The PDK used here is IHP SG13G2 with a modified .lib file: the timing, capacitance and power values were changed, while the .lef, .gds and wire RC files are unchanged. All results below are for the modified .lib, and differ from what the original PDK gives.

File: config.mk
export PLATFORM = ihp-sg13g2
export DESIGN_NAME = mem_sequencer_flat
export DESIGN_NICKNAME = d
export VERILOG_FILES = /design/src/rtl/mem_sequencer_if.sv /design/src/rtl/mem_sequencer.sv /design/src/flat_wrapper.sv
export SDC_FILE = /design/constraint.sdc
export NUM_CORES = 1
export LEC_CHECK = 0
export ABC_AREA = 1
export BUFFER_PORTS_ARGS = -buffer_cell sg13g2_buf_4
export CAP_MARGIN = 20
export CORE_UTILIZATION = 40
export CTS_BUF_LIST = sg13g2_buf_2
export CTS_CLUSTER_SIZE = 4
export DETAILED_ROUTE_END_ITERATION = 12
export LIB_FILES = /design/modified/sg13g2_stdcell_typ_1p20V_25C.lib
export PLACE_DENSITY = 0.79
export SYNTH_ARGS = -nofsm -noshare
export SYNTH_HDL_FRONTEND = slang
export SYNTH_SLANG_ARGS = --single-unit
File: constraint.sdc
create_clock -name i_clk -period 0.8 [get_ports i_clk]
set_input_delay 0.08 -clock i_clk [delete_from_list [all_inputs] [get_ports i_clk]]
set_output_delay 0.08 -clock i_clk [all_outputs]
set_load 0.02 [all_outputs]
File: src/rtl/mem_sequencer_if.sv
// -----------------------------------------------------------------------------
// mem_sequencer_if
// Purpose : bundles the fetch requester, load/store requester and memory pins
//           seen by mem_sequencer.
// Signals : if_req/if_pc -> if_valid/if_instr       (instruction fetch)
//           ls_req/ls_we/ls_addr/ls_wdata -> ls_valid/ls_rdata (load/store)
//           mem_read/mem_write/mem_address/mem_wdata <- mem_rdata (memory)
//           busy                                       (sequencer not idle)
// Modports: slave  - the sequencer side
//           master - the requester/memory side
// -----------------------------------------------------------------------------
interface mem_sequencer_if #(
   parameter int ADDR_W = 8,
   parameter int DATA_W = 16
);
   logic              if_req;
   logic [ADDR_W-1:0] if_pc;
   logic              if_valid;
   logic [DATA_W-1:0] if_instr;

   logic              ls_req;
   logic              ls_we;
   logic [ADDR_W-1:0] ls_addr;
   logic [DATA_W-1:0] ls_wdata;
   logic              ls_valid;
   logic [DATA_W-1:0] ls_rdata;

   logic              mem_read;
   logic              mem_write;
   logic [ADDR_W-1:0] mem_address;
   logic [DATA_W-1:0] mem_wdata;
   logic [DATA_W-1:0] mem_rdata;

   logic              busy;

   modport slave (
      input  if_req, if_pc, ls_req, ls_we, ls_addr, ls_wdata, mem_rdata,
      output if_valid, if_instr, ls_valid, ls_rdata,
      output mem_read, mem_write, mem_address, mem_wdata, busy
   );

   modport master (
      output if_req, if_pc, ls_req, ls_we, ls_addr, ls_wdata, mem_rdata,
      input  if_valid, if_instr, ls_valid, ls_rdata,
      input  mem_read, mem_write, mem_address, mem_wdata, busy
   );
endinterface

File: src/rtl/mem_sequencer.sv
// -----------------------------------------------------------------------------
// mem_sequencer
// Purpose : arbitrates fetch and load/store requests onto a single memory with
//           a one-cycle registered read, one access in flight at a time.
//           Fetch/load: accept -> ISSUE (mem_read) -> CAPTURE -> valid pulse.
//           Store     : accept -> ISSUE (mem_write) -> ls_valid pulse.
// Ports   : i_clk   - system clock, rising edge
//           i_reset - synchronous active-high reset
//           io_bus  - mem_sequencer_if.slave (requesters, memory pins, busy)
// All outputs come straight from registers.
// -----------------------------------------------------------------------------
module mem_sequencer #(
   parameter int ADDR_W = 8,
   parameter int DATA_W = 16
) (
   input  logic           i_clk,
   input  logic           i_reset,
   mem_sequencer_if.slave io_bus
);

   typedef enum logic [1:0] {StIdle, StIssue, StCapture} state_e;

   state_e              r_state,       w_state_d;
   logic                r_last_ls,     w_last_ls_d;   // last contention winner: 1 = load/store
   logic                r_src_ls,      w_src_ls_d;    // source of the access in flight
   logic                r_we,          w_we_d;
   logic                r_mem_read,    w_mem_read_d;
   logic                r_mem_write,   w_mem_write_d;
   logic [ADDR_W-1:0]   r_mem_address, w_mem_address_d;
   logic [DATA_W-1:0]   r_mem_wdata,   w_mem_wdata_d;
   logic                r_if_valid,    w_if_valid_d;
   logic [DATA_W-1:0]   r_if_instr,    w_if_instr_d;
   logic                r_ls_valid,    w_ls_valid_d;
   logic [DATA_W-1:0]   r_ls_rdata,    w_ls_rdata_d;
   logic                r_busy,        w_busy_d;
   logic                w_grant_ls;

   // Under contention the side that lost the previous contention wins; the
   // winner is only remembered when both requests were actually competing.
   assign w_grant_ls = io_bus.ls_req && (!io_bus.if_req || !r_last_ls);

   always_comb begin
      w_state_d       = r_state;
      w_last_ls_d     = r_last_ls;
      w_src_ls_d      = r_src_ls;
      w_we_d          = r_we;
      w_mem_read_d    = 1'b0;
      w_mem_write_d   = 1'b0;
      w_mem_address_d = r_mem_address;
      w_mem_wdata_d   = r_mem_wdata;
      w_if_valid_d    = 1'b0;
      w_if_instr_d    = r_if_instr;
      w_ls_valid_d    = 1'b0;
      w_ls_rdata_d    = r_ls_rdata;
      w_busy_d        = r_busy;

      unique case (r_state)
         StIdle: begin
            if (io_bus.if_req || io_bus.ls_req) begin
               if (io_bus.if_req && io_bus.ls_req) begin
                  w_last_ls_d = w_grant_ls;
               end
               w_src_ls_d      = w_grant_ls;
               w_we_d          = w_grant_ls && io_bus.ls_we;
               w_mem_address_d = w_grant_ls ? io_bus.ls_addr : io_bus.if_pc;
               if (w_grant_ls) begin
                  w_mem_wdata_d = io_bus.ls_wdata;
               end
               w_mem_read_d    = !w_we_d;
               w_mem_write_d   = w_we_d;
               w_busy_d        = 1'b1;
               w_state_d       = StIssue;
            end
         end
         StIssue: begin
            if (r_we) begin
               // Store is committed by the memory at this edge.
               w_ls_valid_d = 1'b1;
               w_busy_d     = 1'b0;
               w_state_d    = StIdle;
            end else begin
               w_state_d    = StCapture;
            end
         end
         StCapture: begin
            if (r_src_ls) begin
               w_ls_rdata_d = io_bus.mem_rdata;
               w_ls_valid_d = 1'b1;
            end else begin
               w_if_instr_d = io_bus.mem_rdata;
               w_if_valid_d = 1'b1;
            end
            w_busy_d  = 1'b0;
            w_state_d = StIdle;
         end
         default: begin
            w_busy_d  = 1'b0;
            w_state_d = StIdle;
         end
      endcase
   end

   always_ff @(posedge i_clk) begin
      if (i_reset) begin
         r_state       <= StIdle;
         r_last_ls     <= 1'b0;
         r_src_ls      <= 1'b0;
         r_we          <= 1'b0;
         r_mem_read    <= 1'b0;
         r_mem_write   <= 1'b0;
         r_mem_address <= '0;
         r_mem_wdata   <= '0;
         r_if_valid    <= 1'b0;
         r_if_instr    <= '0;
         r_ls_valid    <= 1'b0;
         r_ls_rdata    <= '0;
         r_busy        <= 1'b0;
      end else begin
         r_state       <= w_state_d;
         r_last_ls     <= w_last_ls_d;
         r_src_ls      <= w_src_ls_d;
         r_we          <= w_we_d;
         r_mem_read    <= w_mem_read_d;
         r_mem_write   <= w_mem_write_d;
         r_mem_address <= w_mem_address_d;
         r_mem_wdata   <= w_mem_wdata_d;
         r_if_valid    <= w_if_valid_d;
         r_if_instr    <= w_if_instr_d;
         r_ls_valid    <= w_ls_valid_d;
         r_ls_rdata    <= w_ls_rdata_d;
         r_busy        <= w_busy_d;
      end
   end

   assign io_bus.mem_read    = r_mem_read;
   assign io_bus.mem_write   = r_mem_write;
   assign io_bus.mem_address = r_mem_address;
   assign io_bus.mem_wdata   = r_mem_wdata;
   assign io_bus.if_valid    = r_if_valid;
   assign io_bus.if_instr    = r_if_instr;
   assign io_bus.ls_valid    = r_ls_valid;
   assign io_bus.ls_rdata    = r_ls_rdata;
   assign io_bus.busy        = r_busy;

endmodule

File: src/flat_wrapper.sv
// flat-port wrapper written by rule: the top's interface ports become plain ports
module mem_sequencer_flat 
#(
   parameter int ADDR_W = 8,
   parameter int DATA_W = 16
)
  (i_clk, i_reset, io_bus_if_req, io_bus_if_pc, io_bus_ls_req, io_bus_ls_we, io_bus_ls_addr, io_bus_ls_wdata, io_bus_mem_rdata, io_bus_if_valid, io_bus_if_instr, io_bus_ls_valid, io_bus_ls_rdata, io_bus_mem_read, io_bus_mem_write, io_bus_mem_address, io_bus_mem_wdata, io_bus_busy);
  mem_sequencer_if #(.ADDR_W(ADDR_W), .DATA_W(DATA_W)) io_bus_i ();
  input  logic i_clk;
  input  logic i_reset;
  input wire logic [$bits(io_bus_i.if_req)-1:0] io_bus_if_req;
  input wire logic [$bits(io_bus_i.if_pc)-1:0] io_bus_if_pc;
  input wire logic [$bits(io_bus_i.ls_req)-1:0] io_bus_ls_req;
  input wire logic [$bits(io_bus_i.ls_we)-1:0] io_bus_ls_we;
  input wire logic [$bits(io_bus_i.ls_addr)-1:0] io_bus_ls_addr;
  input wire logic [$bits(io_bus_i.ls_wdata)-1:0] io_bus_ls_wdata;
  input wire logic [$bits(io_bus_i.mem_rdata)-1:0] io_bus_mem_rdata;
  output wire logic [$bits(io_bus_i.if_valid)-1:0] io_bus_if_valid;
  output wire logic [$bits(io_bus_i.if_instr)-1:0] io_bus_if_instr;
  output wire logic [$bits(io_bus_i.ls_valid)-1:0] io_bus_ls_valid;
  output wire logic [$bits(io_bus_i.ls_rdata)-1:0] io_bus_ls_rdata;
  output wire logic [$bits(io_bus_i.mem_read)-1:0] io_bus_mem_read;
  output wire logic [$bits(io_bus_i.mem_write)-1:0] io_bus_mem_write;
  output wire logic [$bits(io_bus_i.mem_address)-1:0] io_bus_mem_address;
  output wire logic [$bits(io_bus_i.mem_wdata)-1:0] io_bus_mem_wdata;
  output wire logic [$bits(io_bus_i.busy)-1:0] io_bus_busy;
  assign io_bus_i.if_req = io_bus_if_req;
  assign io_bus_i.if_pc = io_bus_if_pc;
  assign io_bus_i.ls_req = io_bus_ls_req;
  assign io_bus_i.ls_we = io_bus_ls_we;
  assign io_bus_i.ls_addr = io_bus_ls_addr;
  assign io_bus_i.ls_wdata = io_bus_ls_wdata;
  assign io_bus_i.mem_rdata = io_bus_mem_rdata;
  assign io_bus_if_valid = io_bus_i.if_valid;
  assign io_bus_if_instr = io_bus_i.if_instr;
  assign io_bus_ls_valid = io_bus_i.ls_valid;
  assign io_bus_ls_rdata = io_bus_i.ls_rdata;
  assign io_bus_mem_read = io_bus_i.mem_read;
  assign io_bus_mem_write = io_bus_i.mem_write;
  assign io_bus_mem_address = io_bus_i.mem_address;
  assign io_bus_mem_wdata = io_bus_i.mem_wdata;
  assign io_bus_busy = io_bus_i.busy;
  mem_sequencer #(.ADDR_W(ADDR_W), .DATA_W(DATA_W)) u_core (.i_clk(i_clk), .i_reset(i_reset), .io_bus(io_bus_i));
endmodule
File: ihp-sg13g2_excerpts/config.mk
# From ihp-sg13g2/config.mk (excerpt)
# The design's config.mk overrides what is set with ?=.
export DONT_USE_CELLS += \
sg13g2_lgcp_1 \
sg13g2_sighold \
sg13g2_slgcp_1 \
sg13g2_dfrbp_2
export IO_PLACER_V ?= Metal2
export IO_PLACER_H ?= Metal3
export CORE_MARGIN ?= 17.5
export PLACE_DENSITY ?= 0.65
export MIN_ROUTING_LAYER    ?= Metal2
export MAX_ROUTING_LAYER    ?= Metal5
File: ihp-sg13g2_excerpts/tech.lef
# From ihp-sg13g2/lef/sg13g2_tech.lef (excerpt)
LAYER Metal2
  TYPE ROUTING ;
  DIRECTION VERTICAL ;
  PITCH 0.48 ;
  WIDTH 0.20 ;
END Metal2
LAYER Metal3
  TYPE ROUTING ;
  DIRECTION HORIZONTAL ;
  PITCH 0.42 ;
  WIDTH 0.20 ;
END Metal3
LAYER Metal4
  TYPE ROUTING ;
  DIRECTION VERTICAL ;
  PITCH 0.48 ;
  WIDTH 0.20 ;
END Metal4
LAYER Metal5
  TYPE ROUTING ;
  DIRECTION HORIZONTAL ;
  PITCH 0.42 ;
  WIDTH 0.20 ;
END Metal5
# From ihp-sg13g2/lef/sg13g2_stdcell.lef (excerpt)
SITE CoreSite
  CLASS CORE ;
  SIZE 0.48 BY 3.78 ;
END CoreSite
File: ihp-sg13g2_excerpts/setRC.tcl
# From ihp-sg13g2/setRC.tcl (excerpt)
# Resistance in kohm and capacitance in pF, per um of wire. Final timing uses extracted values instead.
set_layer_rc -layer Metal2 -resistance 2.53519E-03 -capacitance 1.69121E-04
set_layer_rc -layer Metal3 -resistance 1.54329E-03 -capacitance 1.82832E-04
set_layer_rc -layer Metal4 -resistance 6.31424E-04 -capacitance 1.66454E-04
set_layer_rc -layer Metal5 -resistance 6.84051E-04 -capacitance 8.57431E-05
set_wire_rc -signal -resistance 2.07259E-03 -capacitance 1.73072E-04
set_wire_rc -clock -resistance 2.48603E-03 -capacitance 1.44812E-04
File: ihp-sg13g2_excerpts/modified/cells.lib
/* modified .lib (not the original values) */
/* Excerpt of the modified library that the flow read. Cells: for some kinds of gate, the type with
   the most total area after synthesis of run 1. It also covers part of the worst setup path after
   synthesis of run 1. Delay tables are given for some arcs of that path, cut to the rows and
   columns near its slews and loads. The other tables are samples, cut to their first index points.
   Everything else is left out. */
/* /design/modified/sg13g2_stdcell_typ_1p20V_25C.lib (modified) */
library (sg13g2_stdcell_typ_1p20V_25C) {
  delay_model : table_lookup;
  capacitive_load_unit (1,pf);
  leakage_power_unit : "1pW";
  time_unit : "1ns";
  voltage_unit : "1V";
  nom_voltage : 1.2;
  power_lut_template (POWER_7x7ds1) {
    variable_1 : input_transition_time;
    variable_2 : total_output_net_capacitance;
  }
  lu_table_template (TIMING_DELAY_7x7ds1) {
    variable_1 : input_net_transition;
    variable_2 : total_output_net_capacitance;
  }
  power_lut_template (passive_POWER_7x1ds1) {
    variable_1 : input_transition_time;
  }
  cell (sg13g2_a21oi_1) {
    area : 9.072;
    cell_leakage_power : 130.504;
    pin (Y) {
      direction : "output";
      function : "!((A1*A2)+B1)";
      max_capacitance : 0.3;
      timing () {
        related_pin : "A1";
        timing_sense : negative_unate;
        timing_type : combinational;
        cell_rise (TIMING_DELAY_7x7ds1) {
          index_1 ("0.0186, 0.0966");
          index_2 ("0.001, 0.0234, 0.039");
          values ( \
            "0.0511321, 0.194786, 0.292922", \
            "0.0791861, 0.230167, 0.328765" \
          );
        }
      }
    }
    pin (A1) {
      direction : "input";
      capacitance : 0.0030742;
      rise_capacitance : 0.00304564;
      fall_capacitance : 0.00310276;
    }
    pin (A2) {
      direction : "input";
      capacitance : 0.00311048;
      rise_capacitance : 0.00315774;
      fall_capacitance : 0.00306322;
    }
    pin (B1) {
      direction : "input";
      capacitance : 0.00293586;
      rise_capacitance : 0.00300778;
      fall_capacitance : 0.00286395;
    }
  }
  cell (sg13g2_buf_1) {
    area : 7.2576;
    cell_leakage_power : 126.865;
    pin (X) {
      direction : "output";
      function : "A";
      max_capacitance : 0.3;
    }
    pin (A) {
      direction : "input";
      capacitance : 0.0024671;
      rise_capacitance : 0.00249908;
      fall_capacitance : 0.00243511;
    }
  }
  cell (sg13g2_buf_4) {
    area : 14.5152;
    pin (X) {
      direction : "output";
      function : "A";
      max_capacitance : 1.2;
      timing () {
        related_pin : "A";
        timing_sense : positive_unate;
        timing_type : combinational;
        cell_fall (TIMING_DELAY_7x7ds1) {
          index_1 ("0.0186, 0.0966, 0.174");
          index_2 ("0.001, 0.0936");
          values ( \
            "0.0505801, 0.102583", \
            "0.0808745, 0.133695", \
            "0.100865, 0.155375" \
          );
        }
      }
    }
    pin (A) {
      direction : "input";
      capacitance : 0.00403534;
      rise_capacitance : 0.00420653;
      fall_capacitance : 0.00386417;
    }
  }
  cell (sg13g2_dfrbpq_1) {
    area : 48.9888;
    cell_leakage_power : 760.669;
    pin (Q) {
      direction : "output";
      function : "IQ";
      max_capacitance : 0.3;
      timing () {
        related_pin : "CLK";
        timing_sense : non_unate;
        timing_type : rising_edge;
        cell_fall (TIMING_DELAY_7x7ds1) {
          index_1 ("0.0186, 0.0966, 0.174");
          index_2 ("0.001, 0.0234");
          values ( \
            "0.152742, 0.207027", \
            "0.189975, 0.244384", \
            "0.215005, 0.269386" \
          );
        }
      }
    }
    pin (CLK) {
      direction : "input";
      capacitance : 0.00240962;
      rise_capacitance : 0.00258333;
      fall_capacitance : 0.00220696;
      internal_power () {
        rise_power (passive_POWER_7x1ds1) {
          index_1 ("0.0186, 0.0966");
          values ( \
            "0.0079537, 0.00767556" \
          );
        }
      }
    }
    pin (D) {
      direction : "input";
      capacitance : 0.00123507;
      rise_capacitance : 0.00122629;
      fall_capacitance : 0.00124386;
    }
    pin (RESET_B) {
      direction : "input";
      capacitance : 0.00442539;
      rise_capacitance : 0.00443403;
      fall_capacitance : 0.00441819;
    }
    ff (IQ,IQN) {
      clear : "RESET_B'";
      clocked_on : "CLK";
      next_state : "D";
    }
  }
  cell (sg13g2_inv_1) {
    area : 5.4432;
    cell_leakage_power : 78.124;
    pin (Y) {
      direction : "output";
      function : "!(A)";
      max_capacitance : 0.3;
      internal_power () {
        related_pin : "A";
        rise_power (POWER_7x7ds1) {
          index_1 ("0.0186, 0.0966, 0.174");
          index_2 ("0.001, 0.0234, 0.039");
          values ( \
            "0.00113878, 0.0014644, 0.00145992", \
            "0.00113844, 0.00128314, 0.00134063", \
            "0.00127605, 0.00124136, 0.00127609" \
          );
        }
      }
    }
    pin (A) {
      direction : "input";
      capacitance : 0.00306817;
      rise_capacitance : 0.00312354;
      fall_capacitance : 0.00301281;
    }
  }
  cell (sg13g2_inv_4) {
    area : 10.8864;
    pin (Y) {
      direction : "output";
      function : "!(A)";
      max_capacitance : 1.2;
      timing () {
        related_pin : "A";
        timing_sense : negative_unate;
        timing_type : combinational;
        cell_rise (TIMING_DELAY_7x7ds1) {
          index_1 ("0.0186, 0.0966, 0.174, 0.3294");
          index_2 ("0.001, 0.0936, 0.156");
          values ( \
            "0.0145377, 0.0734364, 0.1112", \
            "0.0270274, 0.110337, 0.149562", \
            "0.0330347, 0.139496, 0.183435", \
            "0.0399804, 0.184608, 0.239951" \
          );
        }
      }
    }
    pin (A) {
      direction : "input";
      capacitance : 0.0120066;
      rise_capacitance : 0.0122219;
      fall_capacitance : 0.0117912;
    }
  }
  cell (sg13g2_nand2_1) {
    area : 7.2576;
    cell_leakage_power : 113.744;
    pin (Y) {
      direction : "output";
      function : "!(A*B)";
      max_capacitance : 0.3;
      internal_power () {
        related_pin : "B";
        rise_power (POWER_7x7ds1) {
          index_1 ("0.0186, 0.0966");
          index_2 ("0.001, 0.0234");
          values ( \
            "0.00143861, 0.00154742", \
            "0.00132611, 0.00144703" \
          );
        }
      }
    }
    pin (A) {
      direction : "input";
      capacitance : 0.00277049;
      rise_capacitance : 0.00281053;
      fall_capacitance : 0.00273045;
    }
    pin (B) {
      direction : "input";
      capacitance : 0.002859;
      rise_capacitance : 0.00297219;
      fall_capacitance : 0.00274579;
    }
  }
  cell (sg13g2_nand2_2) {
    area : 10.8864;
    pin (Y) {
      direction : "output";
      function : "!(A*B)";
      max_capacitance : 0.6;
      timing () {
        related_pin : "A";
        timing_sense : negative_unate;
        timing_type : combinational;
        cell_rise (TIMING_DELAY_7x7ds1) {
          index_1 ("0.0186, 0.0966, 0.174");
          index_2 ("0.001, 0.0468, 0.078");
          values ( \
            "0.0175825, 0.0745561, 0.111857", \
            "0.0335158, 0.111243, 0.149838", \
            "0.0412145, 0.140148, 0.183312" \
          );
        }
      }
    }
    pin (A) {
      direction : "input";
      capacitance : 0.00536796;
      rise_capacitance : 0.00545685;
      fall_capacitance : 0.00527907;
    }
    pin (B) {
      direction : "input";
      capacitance : 0.0054846;
      rise_capacitance : 0.00571422;
      fall_capacitance : 0.00525499;
    }
  }
  cell (sg13g2_nor2_1) {
    area : 7.2576;
    cell_leakage_power : 144.287;
    pin (Y) {
      direction : "output";
      function : "!(A+B)";
      max_capacitance : 0.3;
      timing () {
        related_pin : "A";
        timing_sense : negative_unate;
        timing_type : combinational;
        cell_rise (TIMING_DELAY_7x7ds1) {
          index_1 ("0.0186, 0.0966, 0.174");
          index_2 ("0.001, 0.0234");
          values ( \
            "0.0557907, 0.22998", \
            "0.0872621, 0.271373", \
            "0.104362, 0.307491" \
          );
        }
      }
    }
    pin (A) {
      direction : "input";
      capacitance : 0.00252376;
      rise_capacitance : 0.00250011;
      fall_capacitance : 0.00254742;
    }
    pin (B) {
      direction : "input";
      capacitance : 0.00242282;
      rise_capacitance : 0.002484;
      fall_capacitance : 0.00236163;
    }
  }
  cell (sg13g2_o21ai_1) {
    area : 9.072;
    cell_leakage_power : 244.415;
    pin (Y) {
      direction : "output";
      function : "!((A1+A2)*B1)";
      max_capacitance : 0.3;
      timing () {
        related_pin : "A1";
        timing_sense : negative_unate;
        timing_type : combinational;
        cell_rise (TIMING_DELAY_7x7ds1) {
          index_1 ("0.0186, 0.0966");
          index_2 ("0.001, 0.0234");
          values ( \
            "0.0541416, 0.181138", \
            "0.0772321, 0.207386" \
          );
        }
      }
    }
    pin (A1) {
      direction : "input";
      capacitance : 0.00320297;
      rise_capacitance : 0.00329097;
      fall_capacitance : 0.00311497;
    }
    pin (A2) {
      direction : "input";
      capacitance : 0.00317357;
      rise_capacitance : 0.00335116;
      fall_capacitance : 0.00299598;
    }
    pin (B1) {
      direction : "input";
      capacitance : 0.00304915;
      rise_capacitance : 0.00313464;
      fall_capacitance : 0.00296366;
    }
  }
  cell (sg13g2_or2_1) {
    area : 9.072;
    cell_leakage_power : 135.576;
    pin (X) {
      direction : "output";
      function : "(A+B)";
      max_capacitance : 0.3;
      timing () {
        related_pin : "A";
        timing_sense : positive_unate;
        timing_type : combinational;
        cell_rise (TIMING_DELAY_7x7ds1) {
          index_1 ("0.0186, 0.0966");
          index_2 ("0.001, 0.0234, 0.039");
          values ( \
            "0.040584, 0.0880855, 0.119357", \
            "0.0673419, 0.11522, 0.14653" \
          );
        }
      }
    }
    pin (A) {
      direction : "input";
      capacitance : 0.00269094;
      rise_capacitance : 0.00268064;
      fall_capacitance : 0.00270123;
    }
    pin (B) {
      direction : "input";
      capacitance : 0.00250386;
      rise_capacitance : 0.00256037;
      fall_capacitance : 0.00244734;
    }
  }
  cell (sg13g2_tiehi) {
    area : 7.2576;
    cell_leakage_power : 57.4854;
    pin (L_HI) {
      direction : "output";
      function : "1";
    }
  }
}
The following results are with the modified .lib, not the original.
---- Cells and area after synthesis of run 1, for the excerpt's cell types ----
instances and area
  cell             number  area of all instances (µm²)
  dfrbpq_1         66      3233.3
  nand2_1          113     820.1
  inv_1            120     653.2
  o21ai_1          34      308.4
  buf_1            16      116.1
  nand2_2          4       43.5
  nor2_1           4       29.0
  buf_4            1       14.5
  inv_4            1       10.9
  a21oi_1          1       9.1
  or2_1            1       9.1
  tiehi            1       7.3
  other types (7)  70      642.3
  all cells        432     5896.8

---- Cell delays on the worst setup path before layout of run 1 ----
OpenSTA, ideal clock, no wires.
start of the path
  path type ............................... reg2reg
  clock arrival at the launching flip-flop .. 0.0000 ns
arcs
  cell      timing arc  edges       input transition (ns)  fanout  load (pF)  arc delay (ns)
  dfrbpq_1  CLK->Q      rise->fall  0.0000                 3       0.0111     0.1683
  nand2_2   A->Y        fall->rise  0.0430                 9       0.0278     0.0598
  nand2_2   A->Y        rise->fall  0.0595                 9       0.0336     0.1016
  inv_4     A->Y        fall->rise  0.0972                 9       0.0280     0.0514
  nand2_2   A->Y        rise->fall  0.0423                 8       0.0230     0.0735
  buf_4     A->X        fall->fall  0.0704                 10      0.0273     0.0856
  nand2_1   A->Y        fall->rise  0.0300                 1       0.0028     0.0268
  nand3_1   A->Y        rise->fall  0.0227                 1       0.0030     0.0495
  inv_1     A->Y        fall->rise  0.0479                 1       0.0012     0.0248
at the end point
  arrival time ............................ 0.6414 ns
  required time ........................... 0.6864 ns
  slack ................................... 0.0451 ns

The following results are with the modified .lib, not the original.
==> insert_results.sql, run 1 <==
INSERT INTO impl_metrics (metric_group, metric, value, unit) VALUES
('synthesis', 'synthesis.instances', '432', ''),
('clock_tree', 'clkSinkCount', '66', ''),
('critical_path', 'crit_fanout', '8', ''),
('detailed_routing', 'dr_wl_metal4', '188', 'um'),
('clock_tree', 'cts_root_buf', 'sg13g2_buf_2', ''),
('placement', 'gp_congestion', '0.567', ''),
('critical_path', 'startpoint_type', 'register', ''),
('clock_tree', 'worst_skew_pair.late_latency', '260', 'ps'),
('finish', 'final_nets', '720', ''),
('finish', 'insertedDiodeCount', '0', ''),
('grt', 'grtUsageTotal', '0.0716', ''),
('power_and_ir_drop', 'leakagePower', '424', 'nW'),
('grt', 'globalRouteOverflowTotal', '0', ''),
('sta', 'unrepaired_setup_endpoints_after_global_routing', 'true', ''),
('detailed_routing', 'drt-total-wl', '12700', 'um'),
('detailed_routing', 'ant_nets', '0', ''),
('detailed_routing', 'detail_route.drc_violations', '0', ''),
('hold_path', 'hold_end', 'u_core.io_bus.ls_rdata[9]', ''),
('hold_path', 'count_of_cells_along_the_worst_hold_path', '5', ''),
('synthesis', 'synth.cell_area', '5900', 'um^2'),
('critical_path', 'worst_path_class_setup', 'register to register', ''),
('sta', 'post-route-worst-setup-slack', '-30.5', 'ps'),
('placement', 'port_buffers', '113', ''),
('critical_path', 'timing.reg2reg.setup_slack', '-30', 'ps'),
('synthesis', 'synth_cell_type_count', '19', ''),
('floorplan', 'dieArea', '24500', 'um^2'),
('synthesis', 'synth-seq-cells', '66', ''),
('hold_path', 'hp-class', 'input port to register', ''),
('clock_tree', 'cts_tree', 'done', ''),
('finish', 'multi_input_comb_area', '1860', 'um^2'),
('detailed_routing', 'initialDrtViolationCount', '155', ''),
('sta', 'drv_fanout', '1', ''),
('hold_path', 'hold_path_startpoint', 'io_bus_mem_rdata[9]', ''),
('floorplan', 'floorplan.die.width', '156', 'um'),
('sta', 'upper_clock_frequency_limit', '1200', 'MHz'),
('clock_tree', 'cts_buffers', '17', ''),
('sta', 'fin_crit', '830', 'ps'),
('detailed_routing', 'top_signal_layer_used', 'Metal4', ''),
('grt', 'vias_in_the_first_global_route', '3173', ''),
('critical_path', 'r2r.worst_path.cells', '10', ''),
('floorplan', 'tap_cells', '0', ''),
('synthesis', 'yosysSeqAreaShare', '0.548', ''),
('critical_path', 'r2r_end', 'u_core.io_bus.mem_address[2]', ''),
('finish', 'area_growth', '51.7', '%'),
('sta', 'post-route-period-util', '1.04', ''),
('finish', 'final-seq-area', '3240', 'um^2'),
('power_and_ir_drop', 'ir_drop', '7.40', 'mV'),
('finish', 'fill_cells', '756', ''),
('sta', 'tightestPinTransition', '146', 'ps'),
('detailed_routing', 'avgViaCountPerCell', '4.47', ''),
('status', 'outcome', 'complete, but fails checks', ''),
('sta', 'worst_hold_slack', '34.5', 'ps'),
('floorplan', 'coreArea', '14200', 'um^2'),
('status', 'violations', 'max-fanout violations, negative setup slack', ''),
('grt', 'grt_max_degree', '17', ''),
('placement', 'dpl_cell_area', '8330', 'um^2'),
('detailed_routing', 'vias_after_detailed_routing', '3034', ''),
('clock_tree', 'ctsLongestPathBuffers', '2', ''),
('sta', 'report.final.setup_viol', '30', ''),
('clock_tree', 'h-tree-depth', '4', ''),
('detailed_routing', 'metal3_wire_length', '5890', 'um'),
('placement', 'placed_cells', '631', ''),
('power_and_ir_drop', 'post-layout-total-power', '0.00582', 'W'),
('sta', 'final-hold-violation-count', '0', ''),
('finish', 'postLayoutCellArea', '8950', 'um^2'),
('detailed_routing', 'detailedRoute.firstPassIterationCount', '4', ''),
('floorplan', 'die_outline_height', '156', 'um'),
('critical_path', 'critical_path_arrival', '970', 'ps'),
('critical_path', 'critical_path.reg2reg.startpoint', 'u_core.r_state[1]', ''),
('synthesis', 'synthesis.area_per_instance', '13.7', 'um^2'),
('grt', 'initial_antenna_violation_count', '0', '');
## Yosys cell counts
cell,n,share of area
sg13g2_nand4_1,1,0.0018
sg13g2_buf_2,3,0.0046
sg13g2_buf_4,1,0.0025
sg13g2_nand2_1,113,0.14
sg13g2_inv_1,120,0.11
sg13g2_inv_4,1,0.0018
sg13g2_o21ai_1,34,0.052
sg13g2_nand3_1,53,0.082
sg13g2_nor2b_1,1,0.0015
sg13g2_dfrbpq_1,66,0.55
sg13g2_nor2_1,4,0.0049
sg13g2_buf_1,16,0.020
sg13g2_tiehi,1,0.0012
sg13g2_nand3b_1,2,0.0043
sg13g2_nand2_2,4,0.0074
sg13g2_nand2b_1,9,0.014
sg13g2_inv_2,1,0.0012
sg13g2_a21oi_1,1,0.0015
sg13g2_or2_1,1,0.0015
## logic make-up after synthesis
logic type	count (synthesis)	synth area share
other	1	0.00123
buffers and inverters	142	0.141
AOI/OAI and AO/OA	35	0.0538
and+or+nand+nor	188	0.256
DFF	66	0.548
## worst max-delay path by stage
| stage | endpoint | slack [ps] |
|---|---|---|
| 2_1_floorplan | u_core.io_bus.mem_wdata[10] | 50 |
| 3_3_place_gp | u_core.io_bus.if_instr[8] | 20 |
| 3_5_place_dp | u_core.io_bus.if_instr[0] | -30 |
| 4_1_cts | u_core.io_bus.if_instr[0] | -30 |
| 5_1_grt | u_core.io_bus.mem_address[0] | -100 |
| 6_report | u_core.io_bus.mem_address[2] | -30 |
## what timing repair did
action / 4_1_cts / 5_1_grt
setup buffers: 10 / 3
hold endpoints to repair: 5 / 4
hold buffers: 2 / 4
gates cloned: 0 / 0
pin swaps: 3 / 6
setup endpoints to repair: 17 / 62
resized for setup: 10 / 23
## registers in the layout, indices dropped and copies added, names as in the netlist
name,cells
u_core.r_last_ls,1
u_core.io_bus.mem_write,1
u_core.io_bus.mem_wdata,16
u_core.r_state,2
u_core.io_bus.busy,1
u_core.io_bus.if_valid,1
u_core.io_bus.mem_read,1
u_core.io_bus.if_instr,16
u_core.io_bus.ls_rdata,16
u_core.io_bus.ls_valid,1
u_core.r_src_ls,1
u_core.r_we,1
u_core.io_bus.mem_address,8
## report_power, final
part | internal, W | switching [W]
Combinational | 0.000474 | 0.000535
Clock | 0.000617 | 0.000744
Sequential | 0.00338 | 0.0000734
## final cells by class
class	instances	area share
timing repair buffer	171	0.269
tie	66	0.0535
inverter	122	0.0760
clock buffer	31	0.0314
sequential	66	0.362
multi-input combinational	223	0.208
## stage by stage
step	util	setup WS [ps]
3_3_place_gp	0.588	18.4
2_1_floorplan	-	45.1
6_report	0.631	-30.5
5_1_grt	0.631	-100
3_5_place_dp	0.588	-28.4
4_1_cts	0.619	-27.1
## layer usage
metal   up-vias  GRT usage
Metal1     1734          -
Metal5        -          0
Metal4        0          0
Metal3       40      0.121
Metal2     1260      0.171
## worst max-delay path, stage by stage, from the launching register on
cell and delay (ps):
sg13g2_dfrbpq_2 190, sg13g2_buf_2 60, sg13g2_nor2_2 60, sg13g2_buf_4 90, sg13g2_nand2_2 80, sg13g2_buf_8 80, sg13g2_nand2b_1 30, sg13g2_nand2_1 40
sg13g2_inv_1 40, sg13g2_nand2_2 40, sg13g2_inv_2 20
(Power assumes the default switching activity.)
==> inputs of run 2 (changes only) <==
--- a/config.mk
+++ b/config.mk
@@ -6,7 +6,7 @@
 export NUM_CORES = 1
 export LEC_CHECK = 0
 export ABC_AREA = 1
-export BUFFER_PORTS_ARGS = -buffer_cell sg13g2_buf_4
+export BUFFER_PORTS_ARGS = -buffer_cell sg13g2_buf_1
 export CAP_MARGIN = 20
 export CORE_UTILIZATION = 40
 export CTS_BUF_LIST = sg13g2_buf_2
The following results are with the modified .lib, not the original.
==> insert_results.sql, run 2 (same netlist as run 1, synthesis figures left out) <==
INSERT INTO impl_metrics (metric_group, metric, value, unit) VALUES
('critical_path', 'worst_path_class_setup', 'register to register', ''),
('clock_tree', 'ctsLongestPathBuffers', '2', ''),
('critical_path', 'worstPathRequired', '950', 'ps'),
('hold_path', 'hold_path_startpoint', 'io_bus_mem_rdata[0]', ''),
('power_and_ir_drop', 'p_switching', '0.00134', 'W'),
('placement', 'port_buffers', '113', ''),
('clock_tree', 'cts_tree', 'done', ''),
('sta', 'tightestPinTransition', '154', 'ps'),
('power_and_ir_drop', 'cellPowerDensity', '693', 'nW/um^2'),
('grt', 'globalRouteOverflowTotal', '0', ''),
('floorplan', 'floorplan.rows', '31', ''),
('detailed_routing', 'avgViaCountPerCell', '4.50', ''),
('power_and_ir_drop', 'power_frac_clock', '0.240', ''),
('power_and_ir_drop', 'ir_drop', '10.8', 'mV'),
('critical_path', 'most_numerous_cell_on_the_critical_path', 'sg13g2_buf_2', ''),
('power_and_ir_drop', 'power.internal', '0.00433', 'W'),
('detailed_routing', 'wire_per_inst', '18.4', 'um'),
('finish', 'final_nets', '721', ''),
('sta', 'fin_crit', '823', 'ps'),
('clock_tree', 'h-tree-depth', '4', ''),
('power_and_ir_drop', 'leakagePower', '442', 'nW'),
('status', 'violations', 'max-fanout violations, negative setup slack', ''),
('floorplan', 'tap_cells', '0', ''),
('sta', 'unrepaired_setup_endpoints_after_global_routing', 'true', ''),
('run', 'maxCapViolCount', '0', ''),
('detailed_routing', 'detailedRoute.firstPassIterationCount', '4', ''),
('power_and_ir_drop', 'pwr-share-comb', '0.154', ''),
('floorplan', 'dieArea', '24500', 'um^2'),
('sta', 'slew-limit-headroom', '0.939', ''),
('placement', 'dp.final_hpwl', '9950', 'um'),
('detailed_routing', 'detail_route.drc_violations', '0', ''),
('floorplan', 'floorplan.die.width', '156', 'um'),
('clock_tree', 'worst_skew_pair.late_latency', '270', 'ps'),
('detailed_routing', 'vias_after_detailed_routing', '3061', ''),
('grt', 'initial_antenna_violation_count', '0', ''),
('finish', 'drive_gt1_frac', '0.118', ''),
('detailed_routing', 'drt-total-wl', '12500', 'um'),
('clock_tree', 'cts_buffers', '17', ''),
('floorplan', 'coreArea', '14200', 'um^2'),
('finish', 'insertedDiodeCount', '0', ''),
('critical_path', 'critPathMaxStageDelay', '200', 'ps'),
('sta', 'drv_fanout', '1', ''),
('sta', 'final-max-slew-violation-count', '0', ''),
('detailed_routing', 'initialDrtViolationCount', '113', ''),
('power_and_ir_drop', 'power.sequential.fraction', '0.606', ''),
('clock_tree', 'clkSinkCount', '66', ''),
('sta', 'report.final.setup_viol', '8', ''),
('critical_path', 'crit_fanout', '8', ''),
('sta', 'upper_clock_frequency_limit', '1210', 'MHz'),
('floorplan', 'die_outline_height', '156', 'um'),
('placement', 'dp_worst_setup_slack', '-24.4', 'ps'),
('power_and_ir_drop', 'post-layout-total-power', '0.00567', 'W'),
('critical_path', 'r2r_end', 'u_core.io_bus.mem_wdata[9]', ''),
('critical_path', 'r2r.worst_path.cells', '8', ''),
('critical_path', 'critPathCapture', 'u_core.io_bus.mem_wdata[9]', ''),
('sta', 'fin_setup_tns', '-50.1', 'ps'),
('placement', 'gp_congestion', '0.566', ''),
('finish', 'area_growth', '38.8', '%'),
('sta', 'post-route-period-util', '1.03', ''),
('clock_tree', 'clock_pin_slew_on_the_worst_setup_and_hold_paths', '50', 'ps'),
('placement', 'dpl_cell_area', '7490', 'um^2'),
('hold_path', 'hp-class', 'input port to register', ''),
('grt', 'grtUsageTotal', '0.0694', ''),
('critical_path', 'timing.critical_path.to_type', 'register', ''),
('critical_path', 'critPathLaunch', 'u_core.r_state[1]', ''),
('critical_path', 'crit_slowest_cell', 'sg13g2_dfrbpq_2', ''),
('critical_path', 'cp_cell_sequence', 'nor2_2 > buf_2 > buf_2 > nand2_2 > buf_8 > nand2_1 > nand3_1 > inv_1', ''),
('sta', 'post-route-worst-setup-slack', '-23.5', 'ps'),
('critical_path', 'timing.reg2reg.setup_slack', '-20', 'ps'),
('sta', 'clock-skew-final', '5.88', 'ps'),
('detailed_routing', 'ant_nets', '0', ''),
('critical_path', 'critical_path.reg2reg.startpoint', 'u_core.r_state[1]', ''),
('finish', 'postLayoutCellArea', '8180', 'um^2'),
('grt', 'wire_length_of_the_first_global_routing_pass', '19100', 'um'),
('grt', 'vias_in_the_first_global_route', '3149', ''),
('critical_path', 'startpoint_type', 'register', ''),
('finish', 'fill_cells', '806', ''),
('finish', 'mostFrequentLayoutCells', '135 x sg13g2_buf_1, 119 x sg13g2_inv_1, 101 x sg13g2_nand2_1', ''),
('floorplan', 'io_pins', '114', ''),
('power_and_ir_drop', 'sw_frac_of_total', '0.237', ''),
('sta', 'final-hold-violation-count', '0', ''),
('clock_tree', 'cts_root_buf', 'sg13g2_buf_2', ''),
('finish', 'final_common_cell', 'sg13g2_buf_1', ''),
('status', 'outcome', 'complete, but fails checks', ''),
('critical_path', 'critical_path_arrival', '970', 'ps'),
('grt', 'grt_max_degree', '17', ''),
('floorplan', 'start_util', '0.416', '');
run 2: what timing repair did:
| action | 4_1_cts | 5_1_grt |
|---|---|---|
| pin swaps | 0 | 16 |
| hold buffers | 2 | 8 |
| setup buffers | 1 | 5 |
| hold endpoints to repair | 5 | 9 |
| endpoints found under the setup margin | 22 | 51 |
| gates resized for setup | 5 | 37 |
run 2: worst max-delay path, delay by kind of cell (launching register included):
| family | cells | cell delay, ps |
|---|---|---|
| and+or+nand+nor | 4 | 250 |
| DFF | 1 | 200 |
| buffers and inverters | 4 | 260 |
run 2: per-layer routing:
layer,vias up,global-route usage,wire length [um]
Metal1,1736,-,-
Metal2,1287,0.167,6570
Metal3,38,0.116,5740
Metal4,0,0,167
Metal5,-,0,0
run 2: worst min path at each step:
stage                                             to  slack, ps  cells past startpoint
final                      u_core.io_bus.if_instr[0]         30                      5
after global routing       u_core.io_bus.if_instr[8]          1                      5
after CTS                 u_core.io_bus.mem_wdata[5]          4                      5
after detailed placement      u_core.io_bus.ls_valid        240                      2
after global placement        u_core.io_bus.ls_valid        240                      2
after floorplan               u_core.io_bus.ls_valid        130                      1
run 2: power by group through the flow:
stage | registers, W | logic, W | clock network [W]
after detailed placement | 0.00348 | 0.000773 | 0
after CTS | 0.00344 | 0.000786 | 0.00142
after global routing | 0.00345 | 0.000987 | 0.00157
after global placement | 0.00348 | 0.000751 | 0
after floorplan | 0.00356 | 0.000365 | 0
final | 0.00344 | 0.000873 | 0.00136
run 2: layout make-up:
type	count	area, um^2	area share
Clock buffer	31	281	0.0344
Timing Repair Buffer	172	1640	0.200
Multi-Input combinational cell	223	1870	0.229
Tie cell	66	479	0.0585
Inverter	122	673	0.0823
Sequential cell	66	3240	0.396
run 2: stage by stage:
stage | utilization | std cells | hold slack (ps)
CTS | 0.552 | 667 | 4.31
global placement | 0.528 | 633 | 239
floorplan | - | 497 | 134
global route | 0.577 | 680 | 1.39
detailed placement | 0.528 | 633 | 244
finish | 0.577 | 680 | 27.5
